--- config.mk ---
export PLATFORM = asap7
export DESIGN_NAME = hicore_lsu_ctrl
export DESIGN_NICKNAME = d
export VERILOG_FILES = /design/src/rtl/hicore_lsu_ctrl.sv
export SDC_FILE = /design/constraint.sdc
export NUM_CORES = 1
export LEC_CHECK = 0
export ABC_AREA = 1
export BUFFER_PORTS_ARGS = -buffer_cell BUFx3_ASAP7_75t_R
export CORE_UTILIZATION = 50
export CORNER = WC
export DETAILED_ROUTE_END_ITERATION = 12
export PLACE_DENSITY = 0.83
export SLEW_MARGIN = 20
export SYNTH_ARGS = -nofsm -noshare
export SYNTH_HDL_FRONTEND = slang
export SYNTH_SLANG_ARGS = --single-unit
--- constraint.sdc ---
# times in ps, capacitances in fF
create_clock -name clk -period 610 [get_ports clk]
set_input_delay 30.5 -clock clk [delete_from_list [all_inputs] [get_ports clk]]
set_output_delay 30.5 -clock clk [all_outputs]
set_load 5 [all_outputs]
--- src/rtl/hicore_lsu_ctrl.sv ---
`default_nettype none
// ============================================================================
// Module   : hicore_lsu_ctrl
// Brief    : Load/store unit front end ahead of the DTCM controller. Takes a
//            single load/store request, screens it for alignment, issues a
//            word-aligned ICB command, formats the read response and returns
//            exactly one writeback record per request.
// Revision : 1.0 - initial release
// ============================================================================
module hicore_lsu_ctrl #(
    parameter int AW = 32,
    parameter int DW = 32
) (
    input  logic            clk,
    input  logic            rst_n,
    // request from execute stage
    input  logic            lsu_req_valid,
    output logic            lsu_req_ready,
    input  logic            lsu_req_load,
    input  logic [1:0]      lsu_req_size,
    input  logic            lsu_req_usign,
    input  logic [AW-1:0]   lsu_req_addr,
    input  logic [DW-1:0]   lsu_req_wdata,
    input  logic [4:0]      lsu_req_rd,
    // ICB command channel
    output logic            mem_icb_cmd_valid,
    input  logic            mem_icb_cmd_ready,
    output logic            mem_icb_cmd_read,
    output logic [AW-1:0]   mem_icb_cmd_addr,
    output logic [DW-1:0]   mem_icb_cmd_wdata,
    output logic [DW/8-1:0] mem_icb_cmd_wmask,
    // ICB response channel
    input  logic            mem_icb_rsp_valid,
    output logic            mem_icb_rsp_ready,
    input  logic            mem_icb_rsp_err,
    input  logic [DW-1:0]   mem_icb_rsp_rdata,
    // writeback record
    output logic            lsu_wb_valid,
    input  logic            lsu_wb_ready,
    output logic [DW-1:0]   lsu_wb_rdata,
    output logic [4:0]      lsu_wb_rd,
    output logic            lsu_wb_err,
    output logic            lsu_wb_misalign,
    output logic [AW-1:0]   lsu_wb_badaddr
);

    localparam logic [1:0] c_S_IDLE = 2'd0;
    localparam logic [1:0] c_S_CMD  = 2'd1;
    localparam logic [1:0] c_S_WAIT = 2'd2;
    localparam logic [1:0] c_S_WB   = 2'd3;

    localparam logic [1:0] c_SZ_BYTE = 2'b00;
    localparam logic [1:0] c_SZ_HALF = 2'b01;
    localparam logic [1:0] c_SZ_WORD = 2'b10;

    logic [1:0]      r_state;
    logic [1:0]      w_state_nxt;

    // request fields needed to format the response
    logic            r_load;
    logic [1:0]      r_size;
    logic            r_usign;
    logic [1:0]      r_lane_off;

    // registered ICB command
    logic            r_cmd_read;
    logic [AW-1:0]   r_cmd_addr;
    logic [DW-1:0]   r_cmd_wdata;
    logic [DW/8-1:0] r_cmd_wmask;

    // registered writeback record
    logic [DW-1:0]   r_wb_rdata;
    logic [4:0]      r_wb_rd;
    logic            r_wb_err;
    logic            r_wb_misalign;
    logic [AW-1:0]   r_wb_badaddr;

    logic            w_req_hs;
    logic            w_cmd_hs;
    logic            w_rsp_hs;
    logic            w_wb_hs;
    logic            w_misalign;
    logic [DW-1:0]   w_st_wdata;
    logic [DW/8-1:0] w_st_wmask;
    logic [DW-1:0]   w_lane;
    logic [DW-1:0]   w_ld_data;

    assign lsu_req_ready     = (r_state == c_S_IDLE);
    assign mem_icb_cmd_valid = (r_state == c_S_CMD);
    assign mem_icb_rsp_ready = (r_state == c_S_WAIT);
    assign lsu_wb_valid      = (r_state == c_S_WB);

    assign w_req_hs = lsu_req_valid     & lsu_req_ready;
    assign w_cmd_hs = mem_icb_cmd_valid & mem_icb_cmd_ready;
    assign w_rsp_hs = mem_icb_rsp_valid & mem_icb_rsp_ready;
    assign w_wb_hs  = lsu_wb_valid      & lsu_wb_ready;

    assign mem_icb_cmd_read  = r_cmd_read;
    assign mem_icb_cmd_addr  = r_cmd_addr;
    assign mem_icb_cmd_wdata = r_cmd_wdata;
    assign mem_icb_cmd_wmask = r_cmd_wmask;

    assign lsu_wb_rdata    = r_wb_rdata;
    assign lsu_wb_rd       = r_wb_rd;
    assign lsu_wb_err      = r_wb_err;
    assign lsu_wb_misalign = r_wb_misalign;
    assign lsu_wb_badaddr  = r_wb_badaddr;

    // Alignment screen and store lane formatting from the live request
    always_comb begin
        w_misalign = 1'b0;
        w_st_wdata = lsu_req_wdata;
        w_st_wmask = 4'b1111;
        case (lsu_req_size)
            c_SZ_BYTE: begin
                w_st_wdata = {4{lsu_req_wdata[7:0]}};
                w_st_wmask = 4'b0001 << lsu_req_addr[1:0];
            end
            c_SZ_HALF: begin
                w_misalign = lsu_req_addr[0];
                w_st_wdata = {2{lsu_req_wdata[15:0]}};
                w_st_wmask = 4'b0011 << {lsu_req_addr[1], 1'b0};
            end
            c_SZ_WORD: begin
                w_misalign = (lsu_req_addr[1:0] != 2'b00);
            end
            default: begin
                w_misalign = 1'b1;
            end
        endcase
    end

    // Load response: shift the addressed lane down, then sign/zero extend
    always_comb begin
        w_lane    = mem_icb_rsp_rdata >> {r_lane_off, 3'b000};
        w_ld_data = mem_icb_rsp_rdata;
        case (r_size)
            c_SZ_BYTE: w_ld_data = {{(DW-8){w_lane[7] & ~r_usign}}, w_lane[7:0]};
            c_SZ_HALF: w_ld_data = {{(DW-16){w_lane[15] & ~r_usign}}, w_lane[15:0]};
            default:   w_ld_data = mem_icb_rsp_rdata;
        endcase
    end

    // Next-state decode; a new request is only taken from IDLE
    always_comb begin
        w_state_nxt = r_state;
        case (r_state)
            c_S_IDLE: if (w_req_hs) w_state_nxt = w_misalign ? c_S_WB : c_S_CMD;
            c_S_CMD:  if (w_cmd_hs) w_state_nxt = c_S_WAIT;
            c_S_WAIT: if (w_rsp_hs) w_state_nxt = c_S_WB;
            c_S_WB:   if (w_wb_hs)  w_state_nxt = c_S_IDLE;
            default:  w_state_nxt = c_S_IDLE;
        endcase
    end

    // State register
    always_ff @(posedge clk or negedge rst_n) begin
        if (!rst_n) r_state <= c_S_IDLE;
        else        r_state <= w_state_nxt;
    end

    // Capture request, build command, and assemble the writeback record
    always_ff @(posedge clk or negedge rst_n) begin
        if (!rst_n) begin
            r_load        <= 1'b0;
            r_size        <= 2'b00;
            r_usign       <= 1'b0;
            r_lane_off    <= 2'b00;
            r_cmd_read    <= 1'b0;
            r_cmd_addr    <= '0;
            r_cmd_wdata   <= '0;
            r_cmd_wmask   <= '0;
            r_wb_rdata    <= '0;
            r_wb_rd       <= 5'd0;
            r_wb_err      <= 1'b0;
            r_wb_misalign <= 1'b0;
            r_wb_badaddr  <= '0;
        end else begin
            if (w_req_hs) begin
                r_load        <= lsu_req_load;
                r_size        <= lsu_req_size;
                r_usign       <= lsu_req_usign;
                r_lane_off    <= lsu_req_addr[1:0];
                r_wb_rd       <= lsu_req_load ? lsu_req_rd : 5'd0;
                r_wb_badaddr  <= lsu_req_addr;
                r_wb_rdata    <= '0;
                r_wb_err      <= 1'b0;
                r_wb_misalign <= w_misalign;
                // A misaligned request never reaches the bus, so the command
                // registers keep their previous contents.
                if (!w_misalign) begin
                    r_cmd_read  <= lsu_req_load;
                    r_cmd_addr  <= {lsu_req_addr[AW-1:2], 2'b00};
                    r_cmd_wdata <= lsu_req_load ? '0 : w_st_wdata;
                    r_cmd_wmask <= lsu_req_load ? 4'b1111 : w_st_wmask;
                end
            end
            if (w_rsp_hs) begin
                r_wb_err   <= mem_icb_rsp_err;
                r_wb_rdata <= (r_load && !mem_icb_rsp_err) ? w_ld_data : '0;
            end
        end
    end

endmodule
`default_nettype wire
# ---- Word level (Yosys, flattened, before mapping)
# Index checks and enable logic that the tools add are counted.
dict set report word_totals {
  ff_bits 146
  output_inout_bits 144
}
dict set report op_classes {
  n_eq_ne 10
  shifts 3
  muxes 18
  bitwise_logic 8
  reduce_logical 9
}
# operator n
set op_table {}
lappend op_table {{2-to-1 mux 32 bit} 4}
lappend op_table {{case mux 32 bit (2 select lines)} 2}
lappend op_table {{right shift 32 x 5 -> 16 bit} 1}
lappend op_table {{2-to-1 mux 2 bit} 5}
lappend op_table {{inequality test 2 x 1 -> 1 bit (second input constant)} 4}
lappend op_table {{case mux 2 bit (4 select lines)} 1}
lappend op_table {{case mux 4 bit (2 select lines)} 1}
lappend op_table {{bitwise AND 1 bit} 6}
lappend op_table {{equality test 2 x 1 -> 1 bit (second input constant)} 3}
lappend op_table {{equality test 2 bit (second input constant)} 3}
lappend op_table {{logical NOT 2 bit} 3}
lappend op_table {{2-to-1 mux 5 bit} 1}
lappend op_table {{2-to-1 mux 4 bit} 1}
lappend op_table {{AND reduction 4 bit} 1}
lappend op_table {{nonzero test 2 bit} 2}
lappend op_table {{left shift 1 x 2 -> 4 bit (first input constant)} 1}
lappend op_table {{left shift 2 x 2 -> 4 bit (first input constant)} 1}
lappend op_table {{case mux 1 bit (3 select lines)} 1}
lappend op_table {{2-to-1 mux 1 bit} 2}
lappend op_table {{inverter 1 bit} 2}
lappend op_table {{AND reduction 2 bit} 1}
lappend op_table {{logical AND 1 bit} 1}
lappend op_table {{logical NOT 1 bit} 1}

# ---- Depth between registers and ports, before layout
# Gate-level depths: netlist of run 1.
dict set report logic_depth {
  ltp_word 5
  depth_mapped 8
}

# ---- Least setup slack after synthesis of run 1
# No wires, ideal clock.
dict set report synth_path {
  path_type {reg2reg}
  start {register r_lane_off[0]}
  end {register r_wb_rdata[31], in the netlist lsu_wb_rdata[31]}
  setup_ps 35.9
  t_arrival_ps 370.9
  required_time_ps 574.1
  slack_ps 203.2
  stages_incl_launch_ff 8
  n_path_buf 2
  synth_period_minus_slack_ps 406.8
  cell_sequence {DFFASRHQNx1 BUFx2 AOI21x1 OAI21x1 OAI21x1 BUFx6f OAI21x1 NAND2x2}
}
dict set report synth_between {
  elab_chain_cells 5
  word_cells_on_any_way 6
  cone_classes {shift: 1; mux: 3; bitwise: 2}
}
# element line
set synth_rtl {}
lappend synth_rtl {{start: declaration} 63} ;# logic [1:0] r_lane_off;
lappend synth_rtl {{start signal: assignment} 183} ;# r_lane_off <= lsu_req_addr[1:0];
lappend synth_rtl {{right shift 32 x 5 -> 16 bit (*)} 135} ;# w_lane = mem_icb_rsp_rdata >> {r_lane_off, 3'b000};
lappend synth_rtl {{bitwise AND 1 bit (on tied branches)} {139, 138}}
lappend synth_rtl {{case mux 32 bit (2 select lines) (*)} 137} ;# case (r_size)
lappend synth_rtl {{2-to-1 mux 32 bit (*)} 200} ;# r_wb_rdata <= (r_load && !mem_icb_rsp_err) ? w_ld_data : '0;
lappend synth_rtl {{2-to-1 mux 32 bit (*)} 198} ;# if (w_rsp_hs) begin
lappend synth_rtl {{end signal: assignment} 200}
lappend synth_rtl {{end: declaration} 72} ;# logic [DW-1:0] r_wb_rdata;
# Every way passes the cells marked *; elsewhere a longest branch is shown, timed or not.
# A chain may end at the register's enable or synchronous reset.

# ---- Worst setup path in the final report of run 1
dict set report layout_path {
  start {register r_state[1]}
  end {register r_wb_rdata[0], in the netlist lsu_wb_rdata[0]}
}
dict set report layout_between {
  elab_chain_cells 3
  word_cells_on_any_way 6
  cone_classes {eq/ne: 1; mux: 1; bitwise: 2; reduce/logical: 2}
}
# element line
set layout_rtl {}
lappend layout_rtl {{start: declaration} 56} ;# logic [1:0] r_state;
lappend layout_rtl {{start signal: assignment} 158} ;# if (!rst_n) r_state <= c_S_IDLE;
lappend layout_rtl {{start signal: assignment} 159} ;# else r_state <= w_state_nxt;
lappend layout_rtl {{equality test 2 bit or logical NOT 2 bit (tied branches)} {90, 88}}
lappend layout_rtl {{bitwise AND 1 bit (on tied branches)} {95, 93}}
lappend layout_rtl {{2-to-1 mux 32 bit or nonzero test 2 bit (tied branches)} --}
# Parallel ways exist; a longest one is shown, timed or not.

==> PnR_summary.wiki, run 1 <==
{| class="wikitable"
! Metric !! Value
|-
| Status || completed
|-
| CTS tree || built
|-
| Fin Setup TNS || 0 ps
|-
| Via count of the first global-routing pass || between 10000 and 15000
|-
| Routability cong. || 0.590
|-
| Number of search-and-repair iterations in the first detailed-routing pass || 4
|-
| Worst relative slew slack || 0.0910
|-
| Highest attainable clock frequency || 1.93 GHz
|-
| Share of the synthesized area in the top cell type || 0.478
|-
| Longest Clk Path Bufs || 2
|-
| Endpoint required time on the critical path || 698 ps
|-
| Worst-skew pair later-pin latency || 122 ps
|-
| Arrival time reported for the critical path endpoint || 606 ps
|-
| Hold Startpoint || mem_icb_rsp_rdata[17]
|-
| Fraction of final layout cells with drive strength greater than 1 || 0.430
|-
| Effective utilization at floorplan || 0.510
|-
| Setup repair after global routing missed its margin || no
|-
| Element type at the critical path start || register
|-
| Ports || 256
|-
| Launching instance or port of the critical path || r_state[1]
|-
| DRT antenna net count || 0
|-
| Mean instance size in the synthesized netlist || 0.134 µm²
|-
| Final Max Tran Viols || 0
|-
| # setup viols final || 0
|-
| Worst hold path type || input pin to register
|-
| Count of endpoints failing hold in the final timing report || 0
|-
| Sequential cell area fraction in the yosys report || 0.478
|-
| Top cells by count, synth || 182 x INVx1_ASAP7_75t_R, 144 x DFFASRHQNx1_ASAP7_75t_R, 102 x AO21x1_ASAP7_75t_R
|-
| Clock sink total || around 140
|-
| M2 routed wirelength after detailed routing || 987 µm
|-
| Synth area leader || DFFASRHQNx1_ASAP7_75t_R
|-
| Distinct cells, synth || 29
|-
| Dominant synthesized flop cell || DFFASRHQNx1_ASAP7_75t_R
|-
| Post-DP HPWL || between 2 and 2.5 mm
|-
| Cell area after placement || 143 µm²
|-
| Worst vdd rail ir drop || 3.08 mV
|-
| Number of synthesized register bits || roughly 140
|-
| Worst clock skew || 7.91 ps
|-
| Global-route total usage across every layer || 0.135
|-
| Actual slew at the worst max-slew pin || between 200 and 300 ps
|-
| Wire length per cell || 2.04 µm
|-
| Routed WL || 3.36 mm
|-
| Reg-to-reg critical path startpoint || r_state[1]
|-
| Total DRC errors in the routed layout || 0
|-
| GR Util M4 || 0.0548
|-
| H-tree depth || 4
|-
| Routed wire length on M4 || between 500 and 600 µm
|-
| LEAKAGE || 1850 nW
|-
| Detailed-routed wire length on M3 || ~1.7 mm
|-
| Pin count of the biggest net entering global routing || 96
|-
| Starting DRC count in detailed routing || 236
|-
| Die extent in y || 17.1 µm
|-
| MaxCap Viol Count || 0
|-
| Residual overflow from global routing || 0
|-
| Site Rows || 55
|-
| YS warnings || 1
|-
| Min cycle time layout || 518 ps
|-
| Number of vias per cell after detailed routing || between 6 and 7
|-
| Top cells by area in the synthesized netlist || DFFASRHQNx1_ASAP7_75t_R 48%, AO21x1_ASAP7_75t_R 7.8%, INVx1_ASAP7_75t_R 7.0%
|-
| Most frequent cell after synthesis || INVx1_ASAP7_75t_R
|-
| Core area || 224 µm²
|-
| Synthesis-to-finish area growth || 49.5%
|-
| Routing layer with the top usage in global route || M3
|-
| Area of all placed cells without fillers || roughly 170 µm²
|-
| Root cell of the clock tree || BUFx4_ASAP7_75t_R
|-
| Final-stage net count || 1636
|-
| Power per standard cell area || 8230 nW/µm²
|-
| Die width || 17.1 µm
|-
| Input/output buffers || 253
|-
| Post-synthesis instance area || about 110 µm²
|-
| Global-route wire length before repair || 5.16 mm
|-
| Final cycle utilization of the critical path || 0.849
|-
| Clock transition time at the flip-flop clock pins of the worst setup and hold paths || about 25 ps
|-
| GRT M3 Usage || 0.286
|-
| Crit. End Element || register
|-
| Async set or reset register ratio after synthesis || 1.00
|-
| Cells after Synth || about 850
|-
| Type of the setup path with the least slack || register to register
|-
| Total clock buffers created by CTS || 17
|-
| Via Count || 10600
|-
| M2 Usage GRT || 0.282
|-
| Maximum net fanout on the critical path || 32
|-
| Die Footprint || 293 µm²
|-
| Ant diodes || 0
|}
[critical path: stages, from the launching register on]
cell,delay (ps)
DFFASRHQNx1_ASAP7_75t_R,124
INVx1_ASAP7_75t_R,38
AND3x1_ASAP7_75t_R,52
AND3x1_ASAP7_75t_R,40
BUFx5_ASAP7_75t_R,76
OAI21x1_ASAP7_75t_R,37
BUFx2_ASAP7_75t_R,39
OAI22x1_ASAP7_75t_R,19
BUFx2_ASAP7_75t_R,34
[through the flow]
stage          power, mW   util  cells  setup slack (ps)  hold WS, ps
3_5_place_dp        1.10  0.640   1326               147         57.5
6_report            1.41  0.763   1647              92.0         3.38
5_1_grt             1.44  0.763   1647              83.1       0.0374
3_3_place_gp        1.10  0.640   1326               156         58.2
4_1_cts             1.39  0.758   1631               109        -36.2
2_1_floorplan      0.900      -    998               203         2.25
[layout make-up]
cell class / instances / area (µm²)
Clock buffer: 20 / 3.98
Fill cell: 865 / 53.0
Inverter: 187 / 8.30
Clock inverter: 12 / 2.41
Tie cell: 146 / 6.39
Sequential cell: 144 / 54.6
Tap cell: 110 / 3.21
Timing Repair Buffer: 557 / 44.8
Multi-Input combinational cell: 471 / 47.1
[logic make-up (layout without fill, tap and decap cells)]
| logic type | Yosys count | count (layout) | share of synthesized area |
|---|---|---|---|
| other | 2 | 146 | 0.000766 |
| AND/OR/NAND/NOR | 238 | 238 | 0.189 |
| AO/OA/AOI/OAI | 233 | 233 | 0.223 |
| buffers and inverters | 237 | 776 | 0.109 |
| flip-flops | 144 | 144 | 0.478 |
[registers in the layout, summed over array words and instances, names as in the netlist]
| signal | cells |
|---|---|
| lsu_wb_err | 1 |
| r_load | 1 |
| mem_icb_cmd_read | 1 |
| lsu_wb_rd | 5 |
| mem_icb_cmd_wmask | 4 |
| r_size | 2 |
| r_lane_off | 1 |
| r_state | 2 |
| lsu_wb_misalign | 1 |
| mem_icb_cmd_wdata | 32 |
| lsu_wb_rdata | 32 |
| mem_icb_cmd_addr | 30 |
| lsu_wb_badaddr | 31 |
| r_usign | 1 |
[layout by cell type, fill, tap and decap left out, drive strengths merged, types with 5 or more instances in the layout]
master,instances
AO22,14
AOI221,6
AOI21,13
AO21,102
OA21,23
OAI22,24
DFFASRHQN,144
OAI21,49
OR3,9
AND3,46
CKINVDC,5
TIEHI,144
INV,194
NAND2,90
OR2,7
AND2,15
NOR2,70
BUF,577
[metal layers]
metal	vias up	share of wire
M7	-	0
M6	0	0
M5	0	0.040
M4	160	0.15
M3	1036	0.51
M2	5578	0.29
M1	3870	-
[timing repair]
action,CTS,global route
setup buffers,0,0
endpoints found under the hold margin,206,18
hold buffers,273,16
[report_power, final]
group	switching (mW)	internal (mW)	total, mW
combinational	0.459	0.335	0.796
clock	0.102	0.118	0.219
sequential	0.0547	0.335	0.390
[final timing paths]
path                       slack (ps)                    to  cells after the start
setup reg to reg                   92       lsu_wb_rdata[0]                      8
max in group asynchronous         520    lsu_wb_badaddr[14]                      5
setup / recovery                   92       lsu_wb_rdata[0]                      8
hold reg to reg                    83  mem_icb_cmd_wdata[9]                      1
hold / removal                      3      lsu_wb_rdata[17]                      6
min in group asynchronous          14      lsu_wb_rdata[12]                      5
Power figures use the tool's default switching activity.
==> run 2, diff against run 1 <==
- CORE_UTILIZATION: 50 -> 49
- PLACE_DENSITY: 0.83 -> 0.84
- clock period: 610 -> 450 ps (I/O delays scaled with it)
==> PnR_summary.wiki, run 2 (same netlist as run 1, synthesis figures left out) <==
{| class="wikitable"
! Metric !! Value
|-
| Status || completed
|-
| MaxCap Viol Count || 0 (unchanged)
|-
| Worst-skew pair later-pin latency || 124 ps (about the same)
|-
| Fraction of final layout cells with drive strength greater than 1 || 0.461 (+0.0312)
|-
| Hold path cells || 5 (-1)
|-
| Global-route total usage across every layer || 0.138 (+0.00266)
|-
| Most frequent cells in the layout || 375 x BUFx2_ASAP7_75t_R, 257 x BUFx3_ASAP7_75t_R, 181 x INVx1_ASAP7_75t_R, 144 x DFFASRHQNx1_ASAP7_75t_R, 144 x TIEHIx1_ASAP7_75t_R
|-
| Area of the multi-input gates || 47.1 µm² (unchanged)
|-
| Path depth of the worst reg2reg path || 6 (-2)
|-
| Crit-path max cell delay || 105 ps (-19 ps)
|-
| Dpl ws || 28.7 ps (-118 ps)
|-
| Number of filler cells placed in the layout || 833 (-3.7%)
|-
| Wire length per cell || 2.22 µm (+8.6%)
|-
| Synthesis-to-finish area growth || 55.4%
|-
| Worst vdd rail ir drop || 4.12 mV (+34%)
|-
| Critical Path Slowest Stage Cell || DFFASRHQNx1_ASAP7_75t_R
|-
| Power per standard cell area || 11100 nW/µm² (+35%)
|-
| Hold endpoint || lsu_wb_rdata[1]
|-
| Endpoint required time on the critical path || 567 ps (-132 ps)
|-
| Die Footprint || 298 µm² (+1.8%)
|-
| Actual slew at the worst max-slew pin || 224 ps (-66.7 ps)
|-
| Global-route wire length before repair || 5.27 mm (+2.0%)
|-
| Final-stage net count || 1725 (+5.4%)
|-
| M2 routed wirelength after detailed routing || 1.07 mm (+8.5%)
|-
| CP Cell Sequence || AND3x1 > BUFx6f > BUFx5 > NOR2x1 > AO21x1 > BUFx2
|-
| Site Rows || 56 (+1.8%)
|-
| Core area || 230 µm² (+2.9%)
|-
| Setup repair after global routing missed its margin || no
|-
| Total DRC errors in the routed layout || 0 (unchanged)
|-
| Worst clock skew || 7.27 ps (-0.641 ps)
|-
| Clock transition time at the flip-flop clock pins of the worst setup and hold paths || 25 ps (about the same)
|-
| H-tree depth || 4 (unchanged)
|-
| Crit-path leading delay family || buffers and inverters
|-
| Pin count of the biggest net entering global routing || 57 (-41%)
|-
| Most frequent standard cell in the layout excluding fill and tap cells || BUFx2_ASAP7_75t_R
|-
| Ant diodes || 0 (unchanged)
|-
| Count of endpoints failing hold in the final timing report || 0 (unchanged)
|-
| Residual overflow from global routing || 0 (unchanged)
|-
| Routability cong. || 0.583 (-1.1%)
|-
| DRT antenna net count || 0 (unchanged)
|-
| Final Max Tran Viols || 0 (unchanged)
|-
| Crit path buffers/inverters || 3 (-1)
|-
| Element type at the critical path start || register
|-
| Clock sink total || 144 (unchanged)
|-
| Maximum net fanout on the critical path || 33 (+3.1%)
|-
| Type of the setup path with the least slack || register to register
|-
| LEAKAGE || 1960 nW (+5.9%)
|-
| Min cycle time layout || 441 ps (-77.2 ps)
|-
| Setup slack of the most critical reg-to-reg path || 9 ps (-83 ps)
|-
| Longest Clk Path Bufs || 2 (unchanged)
|-
| Highest attainable clock frequency || 2.27 GHz (+18%)
|-
| Via count of the first global-routing pass || 10300 (+2.6%)
|-
| Crit Reg-Reg Endpoint || lsu_wb_badaddr[25]
|-
| Reg-to-reg critical path startpoint || r_state[1]
|-
| Worst relative slew slack || 0.299 (+0.208)
|-
| Worst hold path type || input pin to register
|-
| CTS tree || built
|-
| Ports || 256 (unchanged)
|-
| Routed WL || 3.85 mm (+15%)
|-
| Number of search-and-repair iterations in the first detailed-routing pass || 4 (unchanged)
|-
| Crit. End Element || register
|-
| Root cell of the clock tree || BUFx4_ASAP7_75t_R
|-
| Hold Startpoint || mem_icb_rsp_rdata[9]
|-
| Die width || 17.3 µm (+0.89%)
|-
| Post-DP HPWL || 2.10 mm (+5.0%)
|-
| PnR worst setup slack || 9.25 ps (-82.8 ps)
|-
| Starting DRC count in detailed routing || 235 (-0.42%)
|-
| FF+latch area || 54.6 µm² (unchanged)
|-
| Routed wire length on M4 || 611 µm (+20%)
|-
| Effective utilization at floorplan || 0.496 (-0.0144)
|-
| Via Count || 11500 (+7.6%)
|-
| Total clock buffers created by CTS || 17 (unchanged)
|-
| Arrival time reported for the critical path endpoint || 557 ps (-49 ps)
|-
| Die extent in y || 17.3 µm (+0.89%)
|-
| Fin Setup TNS || 0 ps (unchanged)
|-
| Final cell utilization of the core || 0.771 (+0.00759)
|-
| Total power after layout || 1.97 mW (+40%)
|-
| Input/output buffers || 253 (unchanged)
|-
| Detailed-routed wire length on M3 || 1.99 mm (+15%)
|-
| Number of vias per cell after detailed routing || 6.59 (+2.0%)
|-
| Final cycle utilization of the critical path || 0.979 (+0.130)
|-
| # setup viols final || 0 (unchanged)
|}
==> run 2: cell count changes in the layout (fill, tap and decap cells not counted) <==
cell / before / now
INVx8_ASAP7_75t_R: 1 / 2
INVx6_ASAP7_75t_R: 3 / 2
BUFx8_ASAP7_75t_R: 1 / 2
BUFx5_ASAP7_75t_R: 2 / 6
BUFx6f_ASAP7_75t_R: 4 / 6
BUFx10_ASAP7_75t_R: 19 / 18
INVx5_ASAP7_75t_R: 1 / 2
BUFx2_ASAP7_75t_R: 295 / 375
BUFx4f_ASAP7_75t_R: 0 / 1
BUFx3_ASAP7_75t_R: 255 / 257
CKINVDCx5p33_ASAP7_75t_R: 3 / 2
==> run 2: worst max-delay path by stage <==
| stage | start | depth (start not counted) | slack [ps] | to |
|---|---|---|---|---|
| 2_1_floorplan | r_lane_off[0] | 7 | 43 | lsu_wb_rdata[31] |
| 3_3_place_gp | r_state[1] | 5 | 35 | mem_icb_cmd_addr[2] |
| 3_5_place_dp | r_state[1] | 5 | 29 | mem_icb_cmd_addr[6] |
| 4_1_cts | r_lane_off[0] | 3 | 10 | lsu_wb_badaddr[0] |
| 5_1_grt | r_state[1] | 6 | 2 | lsu_wb_badaddr[25] |
| 6_report | r_state[1] | 6 | 9 | lsu_wb_badaddr[25] |
==> run 2: power by group <==
group          internal [mW]  leakage, nW  switching (mW)
sequential             0.454          312          0.0772
clock                  0.158          105           0.140
combinational          0.484         1540           0.653
==> run 2: area by class of cell <==
type                       instances  area share
inverter                         187      0.0467
sequential                       144       0.308
timing repair buffer             646       0.291
tie                              146      0.0360
clock buffer                      20      0.0223
multi-input combinational        471       0.265
tap                              112      0.0184
clock inverter                    12      0.0125
==> run 2: stage by stage <==
step / std cells / hold WS, ps / instance area [µm²]
after global routing: 1738 / 0.153 / 177
after global placement: 1344 / 37.3 / 145
after CTS: 1652 / -45.5 / 171
after detailed placement: 1344 / 37.0 / 145
final: 1738 / 4.72 / 177
after floorplan: 998 / -5.75 / 121
==> run 2: tightest hold or removal path: stages <==
cell	delay [ps]
BUFx2_ASAP7_75t_R	24
BUFx3_ASAP7_75t_R	30
OA21x2_ASAP7_75t_R	37
AOI221x1_ASAP7_75t_R	22
OAI22x1_ASAP7_75t_R	16
==> run 2: repair_timing <==
| action | in CTS | in global routing |
|---|---|---|
| hold buffers | 276 | 80 |
| setup buffers | 0 | 6 |
| hold endpoints to repair | 248 | 52 |
| setup endpoints to repair | 0 | 8 |
==> run 2: layer usage <==
layer,vias to the layer above,GRT usage,share of wire
M3,1285,0.295,0.52
M1,4048,-,-
M6,0,0,0
M2,5917,0.288,0.28
M7,-,0,0
M4,202,0.0526,0.16
M5,2,0.0398,0.045
==> run 3, diff against run 2 <==
- REMOVE_ABC_BUFFERS: default -> 1
==> PnR_summary.wiki, run 3 (same netlist as run 1, synthesis figures left out) <==
{| class="wikitable"
! Metric !! Value
|-
| Min cycle time layout || 482 ps (+40.9 ps)
|-
| Residual overflow from global routing || 0 (unchanged)
|-
| Post-DP HPWL || 2.01 mm (-4.3%)
|-
| Cell area after placement || 144 µm² (-0.31%)
|-
| Die width || 17.3 µm (unchanged)
|-
| Worst vdd rail ir drop || 5.58 mV (+35%)
|-
| Cell-internal power || 1.07 mW (-2.6%)
|-
| Portion of total power attributed to combinational logic || 0.569 (-0.009)
|-
| Core area || 230 µm² (unchanged)
|-
| Detailed-routed wire length on M3 || 1.84 mm (-7.7%)
|-
| Longest Clk Path Bufs || 2 (unchanged)
|-
| Die Footprint || 298 µm² (unchanged)
|-
| Path depth of the worst reg2reg path || 5 (-1)
|-
| Pin count of the biggest net entering global routing || 106 (+86%)
|-
| Actual slew at the worst max-slew pin || 285 ps (+60.7 ps)
|-
| Clock sink total || 144 (unchanged)
|-
| Psw || 866 µW (-0.36%)
|-
| Maximum net fanout on the critical path || 105 (+220%)
|-
| Total DRC errors in the routed layout || 0 (unchanged)
|-
| Worst-skew pair later-pin latency || 125 ps (about the same)
|-
| Crit-path max cell delay || 98 ps (-6 ps)
|-
| M2 routed wirelength after detailed routing || 1.02 mm (-4.9%)
|-
| Ports || 256 (unchanged)
|-
| Count of endpoints failing hold in the final timing report || 0 (unchanged)
|-
| Via Count || 11000 (-3.5%)
|-
| H-tree depth || 4 (unchanged)
|-
| Highest attainable clock frequency || 2.08 GHz (-8.5%)
|-
| # setup viols final || 23 (+23)
|-
| Wire length per cell || 2.02 µm (-9.0%)
|-
| Worst clock skew || 8.72 ps (+1.46 ps)
|-
| Ant diodes || 0 (unchanged)
|-
| Setup slack of the most critical reg-to-reg path || -32 ps (-41 ps)
|-
| Global-route total usage across every layer || 0.133 (-0.00461)
|-
| Starting DRC count in detailed routing || 209 (-11%)
|-
| PnR worst setup slack || -31.7 ps (-40.9 ps)
|-
| Final cell utilization of the core || 0.770 (-0.000887)
|-
| Violations in the final reports || negative setup slack
|-
| Routed WL || 3.47 mm (-10%)
|-
| Worst relative slew slack || 0.110 (-0.190)
|-
| Cell Count, Final, Fillers Out || 1719 (-1.1%)
|-
| Via count of the first global-routing pass || 10300 (+0.049%)
|-
| Hold Worst Slack || 3.09 ps (-1.64 ps)
|-
| Area of all placed cells without fillers || 177 µm² (-0.11%)
|-
| Global-route wire length before repair || 5.14 mm (-2.3%)
|-
| Effective utilization at floorplan || 0.496 (unchanged)
|-
| Element type at the critical path start || register
|-
| Switching fraction of total power || 0.447 (+0.00561)
|-
| Die extent in y || 17.3 µm (unchanged)
|-
| Root cell of the clock tree || BUFx4_ASAP7_75t_R
|-
| Total clock buffers created by CTS || 17 (unchanged)
|-
| Endpoint required time on the critical path || 567 ps (about the same)
|-
| Hold path cells || 6 (+1)
|-
| Status || finished with violations
|-
| Final Max Tran Viols || 0 (unchanged)
|-
| Sequential cell fraction of total power || 0.273 (+0.003)
|-
| Post-CTS setup-driven buffer insertion count || 0 (unchanged)
|-
| Most frequent standard cell in the layout excluding fill and tap cells || BUFx2_ASAP7_75t_R
|-
| Worst hold path type || input pin to register
|-
| Routed wire length on M4 || 444 µm (-27%)
|-
| Arrival time reported for the critical path endpoint || 598 ps (+41 ps)
|-
| Number of search-and-repair iterations in the first detailed-routing pass || 4 (unchanged)
|-
| Clk network pwr share || 0.158 (+0.006)
|-
| Clock transition time at the flip-flop clock pins of the worst setup and hold paths || 28 ps (+4 ps)
|-
| DRT antenna net count || 0 (unchanged)
|-
| Placed cell count || 1338 (-0.45%)
|-
| MaxCap Viol Count || 0 (unchanged)
|-
| CTS tree || built
|-
| LEAKAGE || 1940 nW (-1.2%)
|-
| Final-stage net count || 1706 (-1.1%)
|-
| Synthesis-to-finish area growth || 55.2%
|-
| Dpl ws || 31.1 ps (+2.34 ps)
|-
| Power per standard cell area || 10900 nW/µm² (-1.5%)
|-
| Most frequent cells in the layout || 362 x BUFx2_ASAP7_75t_R, 254 x BUFx3_ASAP7_75t_R, 181 x INVx1_ASAP7_75t_R, 144 x DFFASRHQNx1_ASAP7_75t_R, 144 x TIEHIx1_ASAP7_75t_R
|-
| Input/output buffers || 253 (unchanged)
|-
| Fraction of final layout cells with drive strength greater than 1 || 0.455 (-0.00637)
|-
| Type of the setup path with the least slack || register to register
|-
| Routability cong. || 0.559 (-4.2%)
|-
| Crit. End Element || register
|-
| Number of vias per cell after detailed routing || 6.43 (-2.5%)
|-
| Critical Path Slowest Stage Cell || DFFASRHQNx1_ASAP7_75t_R
|-
| CP Cell Sequence || AND3x1 > BUFx8 > NOR2x1 > AO21x1 > BUFx2
|-
| Final cycle utilization of the critical path || 1.07 (+0.0909)
|-
| Site Rows || 56 (unchanged)
|}
-- run 3: final timing paths --
kind / startpoint / endpoint
hold / removal: lsu_req_wdata[9] / mem_icb_cmd_wdata[9]
min in group asynchronous: rst_n / lsu_wb_rd[3]
max in group asynchronous: rst_n / lsu_wb_rdata[2]
setup / recovery: r_state[1] / lsu_wb_badaddr[6]
setup reg to reg: r_state[1] / lsu_wb_badaddr[6]
hold reg to reg: mem_icb_cmd_wdata[15] / mem_icb_cmd_wdata[15]
-- run 3: layer usage --
metal	GRT usage	vias up	part of all wire
M2	0.273	5823	0.29
M6	0	0	0
M3	0.292	1020	0.53
M4	0.0451	195	0.13
M7	0	-	0
M1	-	4010	-
M5	0.0412	0	0.047
-- run 3: layout make-up --
type | instances | area [µm²]
Timing Repair Buffer | 627 | 50.3
Tap cell | 112 | 3.27
Multi-Input combinational cell | 471 | 47.1
Tie cell | 146 | 6.39
Inverter | 187 | 8.30
Fill cell | 895 | 53.0
Clock buffer | 17 | 3.37
Clock inverter | 15 | 4.01
Sequential cell | 144 | 54.6
-- run 3: metrics by stage --
step | power [mW] | TNS, ps
6_report | 1.94 | -292
5_1_grt | 1.99 | -56.9
4_1_cts | 1.89 | 0
3_5_place_dp | 1.50 | 0
3_3_place_gp | 1.49 | 0
2_1_floorplan | 1.21 | -84509
-- run 3: worst max-delay path: cells and delay by family, from the launching register on --
kind	cells	cell delay [ps]
simple gates	2	135
flops	1	98
compound gates	1	44
buf+inv	2	121
-- run 3: repair_timing --
action                     4_1_cts  5_1_grt
setup endpoints to repair        0        9
hold endpoints to repair       214       47
hold buffers                   276       73
-- run 3: power by group through the flow --
stage / combinational [mW] / clock (mW) / sequential (mW)
floorplan: 0.671 / 0 / 0.539
global placement: 0.964 / 0 / 0.528
detailed placement: 0.971 / 0 / 0.529
CTS: 1.06 / 0.305 / 0.524
global route: 1.14 / 0.316 / 0.534
finish: 1.10 / 0.306 / 0.529
